<file path="src/rtl/stream_oem_sorter.sv">
// Frame-based streaming sorter: loads up to n keyed entries, sorts them in place with
// odd-even transposition passes over a register array, then streams them out in order.
module stream_oem_sorter #(
    parameter int WIDTH   = 3,
    parameter int n       = 16,
    parameter int PW      = 8,
    parameter int DESCEND = 0
) (
    input  logic             clk,
    input  logic             rst,
    input  logic             in_valid,
    output logic             in_ready,
    input  logic [WIDTH-1:0] in_key,
    input  logic [PW-1:0]    in_payload,
    input  logic             in_last,
    output logic             out_valid,
    input  logic             out_ready,
    output logic [WIDTH-1:0] out_key,
    output logic [PW-1:0]    out_payload,
    output logic             out_last,
    output logic             busy
);
    localparam int CW = $clog2(n + 1);
    localparam int IW = $clog2(n);

    typedef enum logic [1:0] {LOAD, SORT, DRAIN} state_t;

    state_t          state;
    logic [CW-1:0]   count;
    logic [CW-1:0]   rd_ptr;
    logic [IW-1:0]   phase;

    logic             pad      [n];
    logic [WIDTH-1:0] key      [n];
    logic [PW-1:0]    payload  [n];
    logic             pad_next [n];
    logic [WIDTH-1:0] key_next [n];
    logic [PW-1:0]    pay_next [n];
    logic [n-2:0]     swap;

    logic accept, xfer, done;
    logic [IW-1:0] rd_idx;

    assign in_ready  = (state == LOAD);
    assign busy      = (state != LOAD);
    assign out_valid = (state == DRAIN);
    assign accept    = in_valid & in_ready;
    assign xfer      = out_valid & out_ready;
    assign done      = xfer & out_last;
    assign rd_idx    = rd_ptr[IW-1:0];

    assign out_key     = out_valid ? key[rd_idx] : '0;
    assign out_payload = out_valid ? payload[rd_idx] : '0;
    assign out_last    = out_valid && (rd_ptr == count - CW'(1));

    // A pad slot orders after every real slot; real slots compare by key.
    generate
        for (genvar gi = 0; gi < n - 1; gi++) begin : g_cmp
            localparam logic PAR = logic'(gi % 2);
            logic after;
            assign after = (pad[gi] & ~pad[gi+1]) |
                           (~pad[gi] & ~pad[gi+1] &
                            ((DESCEND != 0) ? (key[gi] < key[gi+1]) : (key[gi] > key[gi+1])));
            assign swap[gi] = (state == SORT) && (phase[0] == PAR) && after;
        end
    endgenerate

    // Pairs in one phase are disjoint, so applying every active swap in order is safe.
    always_comb begin
        for (int j = 0; j < n; j++) begin
            pad_next[j] = pad[j];
            key_next[j] = key[j];
            pay_next[j] = payload[j];
        end
        for (int j = 0; j < n - 1; j++) begin
            if (swap[j]) begin
                pad_next[j]   = pad[j+1];
                key_next[j]   = key[j+1];
                pay_next[j]   = payload[j+1];
                pad_next[j+1] = pad[j];
                key_next[j+1] = key[j];
                pay_next[j+1] = payload[j];
            end
        end
    end

    generate
        for (genvar gi = 0; gi < n; gi++) begin : g_slot
            always_ff @(posedge clk or posedge rst) begin
                if (rst) begin
                    pad[gi]     <= 1'b1;
                    key[gi]     <= '0;
                    payload[gi] <= '0;
                end else if (accept && (count == CW'(gi))) begin
                    pad[gi]     <= 1'b0;
                    key[gi]     <= in_key;
                    payload[gi] <= in_payload;
                end else if (done) begin
                    pad[gi]     <= 1'b1;
                end else begin
                    pad[gi]     <= pad_next[gi];
                    key[gi]     <= key_next[gi];
                    payload[gi] <= pay_next[gi];
                end
            end
        end
    endgenerate

    always_ff @(posedge clk or posedge rst) begin
        if (rst) begin
            state  <= LOAD;
            count  <= '0;
            phase  <= '0;
            rd_ptr <= '0;
        end else begin
            case (state)
                LOAD: begin
                    if (accept) begin
                        count <= count + CW'(1);
                        if (in_last || (count == CW'(n - 1))) begin
                            state <= SORT;
                            phase <= '0;
                        end
                    end
                end
                SORT: begin
                    if (phase == IW'(n - 1)) begin
                        state  <= DRAIN;
                        rd_ptr <= '0;
                    end else begin
                        phase <= phase + IW'(1);
                    end
                end
                DRAIN: begin
                    if (xfer) begin
                        rd_ptr <= rd_ptr + CW'(1);
                        if (out_last) begin
                            state <= LOAD;
                            count <= '0;
                        end
                    end
                end
                default: state <= LOAD;
            endcase
        end
    end
endmodule

</file>
<file path="config.mk">
export PLATFORM = asap7
export DESIGN_NAME = stream_oem_sorter
export DESIGN_NICKNAME = d
export VERILOG_FILES = /design/src/rtl/stream_oem_sorter.sv
export SDC_FILE = /design/constraint.sdc
export NUM_CORES = 1
export LEC_CHECK = 0
export BUFFER_PORTS_ARGS = -buffer_cell BUFx2_ASAP7_75t_R
export CORE_MARGIN = 1.5
export CORE_UTILIZATION = 53
export CORNER = BC
export DETAILED_ROUTE_END_ITERATION = 8
export PLACE_DENSITY_LB_ADDON = 0.25
export SETUP_SLACK_MARGIN = 10.0
export SYNTH_ARGS = -nofsm -noshare
export SYNTH_HDL_FRONTEND = slang
export SYNTH_SLANG_ARGS = --single-unit
</file>
<file path="constraint.sdc">
# times in ps, capacitances in fF
create_clock -name clk -period 610 [get_ports clk]
set_input_delay 0 -clock clk [delete_from_list [all_inputs] [get_ports clk]]
set_output_delay 0 -clock clk [all_outputs]
set_load 5 [all_outputs]
</file>
==> impl_metrics.yaml, run 1 <==
sta:
  max_freq_mhz: 2280
  setup_viol: 0
  skew_ps: 7.55
  finalSetupTns_ps: 0
  finalHoldViolations: 0
  slew_headroom_pct: 14.0
  maxSlewViolCount: 0
  rsz0062_at_grt: "false"
  min_period_over_period_pct: 71.9
  period_minus_slack_ps: 438
  tightest_slew_ps: 275
critical_path:
  path_buf_inv: 2
  end_kind: "output pin"
  rrSetupSlack_ps: 239
  worstSetupPathType: "flip-flop to output pin"
  cp_slowest_stage_delay_ps: 96
  crit_family: "flip-flops"
  arrival_ps: 438
  cp_max_fo: 142
  critPathSlowestCell: "DFFASRHQNx1"
  crit_chain: "BUFx6f, NAND2x1, OA211x2, OR3x1, AND3x1, OA21x2, BUFx2"
  start_kind: "flip-flop"
  required_ps: 610
floorplan:
  ios: 31
  placementRows: 73
  initial_utilization_pct: 54.0
  core-area_um2: 394
  die_x_um: 23.0
  die-area_um2: 531
  die_h_um: 23.0
routing:
  vias: 17800
  ant_nets: 0
  wl_per_cell_um: 3.04
  drt-initial-drc-count: 660
  drc: 0
  wirelength_mm: 5.84
  via_per_inst: 9.29
  drt_first_pass_iters: 4
  wl_m3_mm: 2.83
  wl_m4_um: 950
  wl_m2_mm: 1.97
grt:
  grt_pass1_vias: 14800
  grt_max_degree: 143
  track_usage_pct: 12.7
  overflow: 0
  grt_pass1_wl_mm: 8.66
clock_network:
  clk_latency_ps: 79
  clkTransAtPathRegs_ps: 13
  numCtsBuffers: 26
  cts_sinks: 208
  cts_buffer_depth: 3
  cts_max_level: 1
  cts_tree: "built"
  cts_root_buf: "BUFx4"
  ctsResizeCount: 0
cells_and_area:
  drive_above_1_share_pct: 28.9
  finalInstanceArea_um2: 233
  fin_nets: 1769
  area_growth_pct: 9.45
  nFillCells: 2078
  antenna_cells: 0
synth:
  syn_area_per_cell_um2: 0.139
  synth_cell_types: 47
  synth_ff_type: "DFFASRHQNx1"
  synth.top_cells.by_area: "DFFASRHQNx1, OA211x2, OA222x2"
  synthCells: 1531
  yosysSeqAreaShare_pct: 37.0
  synth_top_area_cell: "DFFASRHQNx1"
  synth_top_area_share_pct: 37.0
  ys_async_sr_fraction_pct: 100
  ys_warn_count: 1
  syn_area_um2: 213
  ys_ff_latch: 208
pwr:
  power.leakage_nw: 116
  vdd_drop_max_uv: 7760
  powerDensity_nw_per_um2: 19500
place:
  place.gp.congestion: 0.610
  place_area_um2: 218
  dp.final_hpwl_mm: 4.11
  portBuffers: 30
run_status:
  status: "completed"
hold_path:
  worst_hold_path_type: "input pin to flip-flop"
flow_run:
  cap_violations: 0
synth_stat cells (41+ instances only):
cell type and number:
AO21x1 41, AO221x1 56, OR3x1 91, OAI22x1 55, OA211x2 125, BUFx2 97, NAND2x1 136, OA222x2 82
OAI21x1 49, INVx1 178, DFFASRHQNx1 208, AND3x1 87, AOI21x1 51
metrics by stage:
stage | power (mW) | instances | setup WS [ps] | hold slack, ps | utilization, %
CTS | 4.49 | 1918 | 186 | 1.16 | 59.2
detailed placement | 3.89 | 1783 | 251 | 23.1 | 55.4
global route | 4.66 | 1918 | 166 | 1.99 | 59.2
global placement | 3.85 | 1782 | 256 | 22.4 | 55.3
finish | 4.55 | 1918 | 172 | 3.45 | 59.2
floorplan | 3.70 | 1738 | 54.5 | 4.55 | -
where the power goes:
| group | internal [mW] | switching, mW | leakage, nW |
|---|---|---|---|
| clock network | 0.365 | 0.203 | 7.55 |
| registers | 0.899 | 0.388 | 24.1 |
| logic | 1.28 | 1.42 | 84.5 |
registers in the layout (all words and copies together) (netlist names):
register  count
phase         4
pad          16
state         2
payload     128
count         5
key          48
rd_ptr        5
per-layer routing:
metal  up-vias  global-route usage (%)  part of all wire [%]
M1        5968                       -                     -
M2       10100                    31.1                    34
M3        1671                    25.5                    48
M4         112                    3.90                    16
M5           8                    1.52                   1.5
M6           0                       0                 0.034
M7           -                       0                     0
final timing paths:
path,endpoint,start,depth (start not counted)
setup / recovery,out_key[1],rd_ptr[0]$_DFFE_PP0P_,7
hold / removal,key[16]$_DFFE_PP0P_,in_key[1],6
setup reg to reg,key[35]$_DFFE_PP0P_,state[1]$_DFFE_PP0P_,5
hold reg to reg,payload[29]$_DFFE_PP0P_,payload[29]$_DFFE_PP0P_,1
max in group asynchronous,key[7]$_DFFE_PP0P_,rst,9
min in group asynchronous,pad[13]$_DFFE_PP1P_,rst,8
cell type report:
| class | count | area (µm²) | share of cell area (%) |
|---|---|---|---|
| Tap cell | 146 | 4.26 | 1.83 |
| Timing Repair Buffer | 128 | 9.83 | 4.22 |
| Tie cell | 208 | 9.10 | 3.91 |
| Clock buffer | 47 | 8.47 | 3.64 |
| Inverter | 183 | 8.11 | 3.48 |
| Sequential cell | 208 | 78.8 | 33.8 |
| Multi-Input combinational cell | 998 | 114 | 49.1 |
layout by cell type (no fill, tap or decap), types with 36 or more instances in the layout:
| master | netlist | routed |
|---|---|---|
| AO221x1 | 56 | 56 |
| DFFASRHQNx1 | 208 | 208 |
| NAND2x1 | 136 | 136 |
| OA21x2 | 36 | 36 |
| OAI21x1 | 49 | 49 |
| INVx1 | 178 | 177 |
| TIEHIx1 | 1 | 208 |
| OAI22x1 | 55 | 55 |
| OR3x1 | 91 | 91 |
| AOI21x1 | 51 | 51 |
| AO21x1 | 41 | 41 |
| BUFx2 | 97 | 120 |
| OA222x2 | 82 | 82 |
| AND3x1 | 87 | 87 |
| OA211x2 | 125 | 125 |
timing repair:
item	4_1_cts	5_1_grt
hold endpoints to repair	234	0
hold buffers	88	0
setup buffers	0	0
cells by family (layout without fill, tap and decap cells):
family	Yosys count	count (layout)	share of synthesized area [%]
flip-flops	208	208	37.0
adder cells (fa/ha/maj)	3	3	0.185
other	1	208	0.0206
AO/OA/AOI/OAI	556	556	34.6
buffers and inverters	324	358	9.21
AND/OR/NAND/NOR	429	429	18.2
XOR/XNOR	10	10	0.754
tightest hold or removal path: stages:
cell	delay, ps
BUFx2	11
BUFx2	12
BUFx2	12
BUFx2	13
BUFx2	21
AO221x1	21
Note: power is estimated with default switching activity, not from simulation.
==> run 2: changes to the inputs <==
clock period = 415 ps   (was 610 ps; I/O delays follow)
==> impl_metrics.yaml, run 2 (synthesis gave the netlist of run 1 again) <==
run_status:
  status: "completed"
pwr:
  power.leakage_nw: 115
  powerDensity_nw_per_um2: 27900
  vdd_drop_max_uv: 7980
critical_path:
  end_kind: "output pin"
  cp_slowest_stage_delay_ps: 80
  crit_chain: "INVx1, OA211x2, OR3x1, AND3x1, OA21x2, BUFx2"
  crit_path_start: "rd_ptr[0]$_DFFE_PP0P_"
  required_ps: 415
  critPathSlowestCell: "INVx1"
  worstSetupPathType: "flip-flop to output pin"
  cp_max_fo: 22
  reg2reg_from: "state[0]$_DFFE_PP0P_"
  start_kind: "flip-flop"
  arrival_ps: 378
routing:
  via_per_inst: 9.12
  drt-initial-drc-count: 502
  drt_first_pass_iters: 4
  vias: 17600
  wl_per_cell_um: 2.98
  drc: 0
  wirelength_mm: 5.75
  ant_nets: 0
sta:
  period_minus_slack_ps: 378
  slew_headroom_pct: 42.4
  finalSetupTns_ps: 0
  min_period_over_period_pct: 91.0
  max_freq_mhz: 2650
  tightest_slew_ps: 184
  finalHoldViolations: 0
  setup_viol: 0
  maxSlewViolCount: 0
  skew_ps: 6.63
  rsz0062_at_grt: "false"
clock_network:
  cts_tree: "built"
  numCtsBuffers: 26
  cts_max_level: 1
  clk_latency_ps: 76
  cts_root_buf: "BUFx4"
  clkTransAtPathRegs_ps: 12
  ctsResizeCount: 0
  cts_sinks: 208
  cts_buffer_depth: 3
hold_path:
  worst_hold_path_type: "input pin to flip-flop"
  min_from: "in_payload[1]"
cells_and_area:
  largest_reg_flops: 128
  area_growth_pct: 8.81
  regMostFlops: "payload"
  largest_registers: "payload: 128 flops, key: 48 flops, pad: 16 flops"
  antenna_cells: 0
  final_cell_mix: "DFFASRHQNx1, TIEHIx1, INVx1, NAND2x1, BUFx2"
  fin_nets: 1779
  drive_above_1_share_pct: 29.3
  nFillCells: 2130
  stdcell_count: 1927
floorplan:
  placementRows: 73
  ios: 31
  core-area_um2: 394
  die_x_um: 23.0
  die-area_um2: 531
  initial_utilization_pct: 54.0
  die_h_um: 23.0
grt:
  grt_max_degree: 52
  grt_pass1_wl_mm: 8.52
  track_usage_pct: 12.5
  overflow: 0
  grt_pass1_vias: 14800
place:
  dp.final_hpwl_mm: 4.17
  portBuffers: 30
  place.gp.congestion: 0.615
  dp_cells: 1799
flow_run:
  cap_violations: 0
run 2: cell types whose count changed in the layout (fill, tap and decap cells not counted):
cell     change
BUFx3       +15
BUFx2        +8
BUFx12       -7
BUFx8        -7
BUFx6f       +2
BUFx12f      -1
BUFx24       -1
INVx3        -1
INVx4        +1
run 2: what timing repair did:
action	in CTS	in global routing
setup buffers	0	0
hold buffers	82	0
endpoints found under the setup margin	0	0
endpoints found under the hold margin	250	0
run 2: per-layer routing:
layer / vias up / global-route usage (%) / wire (µm)
M5: 0 / 1.37 / 94
M1: 5987 / - / -
M3: 1556 / 25.3 / 2800
M6: 0 / 0 / 0
M2: 9913 / 31.9 / 1930
M7: - / 0 / 0
M4: 109 / 2.58 / 920
run 2: per-stage QoR:
stage	hold slack [ps]	total power, mW	utilization [%]	setup WS [ps]	instance area, µm²
global route	0.730	6.63	58.8	28.0	232
global placement	25.9	5.64	55.7	125	219
detailed placement	25.5	5.69	55.7	120	219
floorplan	4.55	5.43	-	134	222
finish	2.41	6.46	58.8	37.1	232
CTS	0.509	6.39	58.8	45.0	232
run 2: final cells by class:
class                      instances  area [µm²]  area share [%]
multi-input combinational        998         114            49.4
sequential                       208        78.8            34.0
timing repair buffer             138        10.7            4.63
tie                              208        9.10            3.93
inverter                         183        8.12            3.51
clock buffer                      46        6.20            2.68
tap                              146        4.26            1.84
run 2: final timing paths:
check	end	slack, ps	cells past startpoint
setup / recovery	out_payload[6]	37	6
hold / removal	payload[41]$_DFFE_PP0P_	2	6
setup reg to reg	payload[100]$_DFFE_PP0P_	101	7
hold reg to reg	payload[29]$_DFFE_PP0P_	42	1
max in group asynchronous	payload[4]$_DFFE_PP0P_	307	8
min in group asynchronous	payload[63]$_DFFE_PP0P_	12	7
run 2: power by group:
group	leakage, nW	total [mW]	internal (mW)	switching [mW]
clock network	5.03	0.640	0.360	0.280
logic	85.5	3.96	1.85	2.10
registers	24.1	1.86	1.32	0.539
total	115	6.46	3.53	2.92
run 2: worst max-delay path, delay by kind of cell, from the launching register on:
family	cells	cell delay (ps)
AO/OA/AOI/OAI	2	68
buffers and inverters	2	99
flip-flops	1	75
AND/OR/NAND/NOR	2	39
==> run 3: changes to the inputs <==
CELL_PAD_IN_SITES_DETAIL_PLACEMENT = 0   (was not set)
CELL_PAD_IN_SITES_GLOBAL_PLACEMENT = 1   (was not set)
CORE_UTILIZATION = 52   (was 53)
==> impl_metrics.yaml, run 3 (synthesis gave the netlist of run 1 again) <==
clock_network:
  clkTransAtPathRegs_ps: 12
  postCtsSetupBuffers: 0
  numCtsBuffers: 27
  cts_sinks: 208
  cts_root_buf: "BUFx4"
  cts_tree: "built"
  clk_latency_ps: 75
  cts_max_level: 1
  cts_buffer_depth: 3
grt:
  grt_pass1_wl_mm: 9.12
  grtUsagem3_pct: 27.2
  track_usage_pct: 13.6
  grt_use_m4_pct: 4.39
  gr-max-usage-layer: "M2"
  grt_pass1_vias: 14900
  grt_max_degree: 79
  m2_usage_pct: 32.9
  overflow: 0
routing:
  drt-initial-drc-count: 633
  wirelength_mm: 6.29
  vias: 17900
  drt_first_pass_iters: 4
  via_per_inst: 9.26
  ant_nets: 0
  wl_per_cell_um: 3.25
  drc: 0
cells_and_area:
  antenna_cells: 0
  stdcell_count: 1931
  drive_above_1_share_pct: 29.3
  largest_registers: "payload: 128 flops, key: 48 flops, pad: 16 flops"
  final_cell_mix: "DFFASRHQNx1, TIEHIx1, INVx1, NAND2x1, BUFx2"
  area_growth_pct: 8.94
  regMostFlops: "payload"
  largest_reg_flops: 128
  fin_nets: 1784
  postLayoutCoreUtil_pct: 57.5
sta:
  period_minus_slack_ps: 368
  finalHoldViolations: 0
  setup_viol: 0
  rsz0062_at_grt: "false"
  max_freq_mhz: 2720
  fin_ws_ps: 47.1
  finalSetupTns_ps: 0
  maxSlewViolCount: 0
  tightest_slew_ps: 257
  skew_ps: 5.18
  min_period_over_period_pct: 88.7
  slew_headroom_pct: 19.6
critical_path:
  arrival_ps: 368
  worstSetupPathType: "flip-flop to output pin"
  worstRegToRegCells: 6
  reg2reg_from: "state[0]$_DFFE_PP0P_"
  r2r_end: "key[35]$_DFFE_PP0P_"
  start_kind: "flip-flop"
  cp_max_fo: 45
  rrSetupSlack_ps: 85
  end_kind: "output pin"
  required_ps: 415
floorplan:
  initial_utilization_pct: 52.7
  placementRows: 74
  die_x_um: 23.2
  core-area_um2: 404
  die-area_um2: 540
  ios: 31
  die_h_um: 23.2
pwr:
  power.leakage_nw: 115
  powerDensity_nw_per_um2: 28100
  vdd_drop_max_uv: 8970
hold_path:
  worst_hold_path_type: "input pin to flip-flop"
  hold-path-endpoint: "key[16]$_DFFE_PP0P_"
  min_from: "in_key[1]"
  worstHoldPathCells: 6
place:
  portBuffers: 30
  dp_cells: 1802
  place.gp.congestion: 0.639
  place_ws_ps: 101
  dp.final_hpwl_mm: 4.41
run_status:
  status: "completed"
flow_run:
  cap_violations: 0
-- run 3: changes by cell type in the layout (fill, tap and decap cells not counted), sizes merged --
cell,change
BUF,+2
-- run 3: how the worst max path moves through the flow --
stage / start / slack, ps / to / cells after the start
final: rd_ptr[1]$_DFFE_PP0P_ / 47 / out_payload[0] / 8
after global routing: rd_ptr[1]$_DFFE_PP0P_ / 36 / out_payload[4] / 8
after CTS: rd_ptr[1]$_DFFE_PP0P_ / 54 / out_payload[0] / 8
after detailed placement: state[0]$_DFFE_PP0P_ / 101 / key[35]$_DFFE_PP0P_ / 6
after global placement: state[0]$_DFFE_PP0P_ / 103 / key[35]$_DFFE_PP0P_ / 6
after floorplan: rst / 134 / pad[0]$_DFFE_PP1P_ / 1
-- run 3: repair_timing --
item                      4_1_cts  5_1_grt
hold endpoints to repair      241        0
resized for setup               0        0
hold buffers                   85        0
-- run 3: cell type report --
class / count / area, µm²
multi-input combinational: 998 / 114
timing repair buffer: 142 / 11.1
sequential: 208 / 78.8
tap: 148 / 4.32
inverter: 183 / 8.12
tie: 208 / 9.10
clock buffer: 44 / 6.05
fill: 2250 / 172
-- run 3: critical path, stage by stage (launching register included) --
cell and delay [ps]:
DFFASRHQNx1 54, BUFx3 46, INVx1 16, BUFx6f 24
OA211x2 47, OR3x1 24, AND3x1 18, OA21x2 19
BUFx2 19
-- run 3: through the flow --
stage          instance area, µm²  hold slack (ps)  power [mW]
5_1_grt                       232             3.42        6.69
6_report                      232             6.17        6.52
3_3_place_gp                  219             25.3        5.71
4_1_cts                       232             2.70        6.45
2_1_floorplan                 222             4.55        5.43
3_5_place_dp                  220             25.3        5.76
-- run 3: routing by layer --
metal	routed length [µm]	share of wire, %
M5	147	2.3
M6	0	0
M7	0	0
M4	993	16
M2	2130	34
M3	3020	48
-- run 3: report_power, final --
group,leakage (nW),switching (mW),internal [mW],total [mW]
Sequential,24.1,0.567,1.32,1.89
Clock,4.95,0.281,0.354,0.635
Combinational,85.9,2.14,1.86,4.00
Total,115,2.99,3.54,6.52
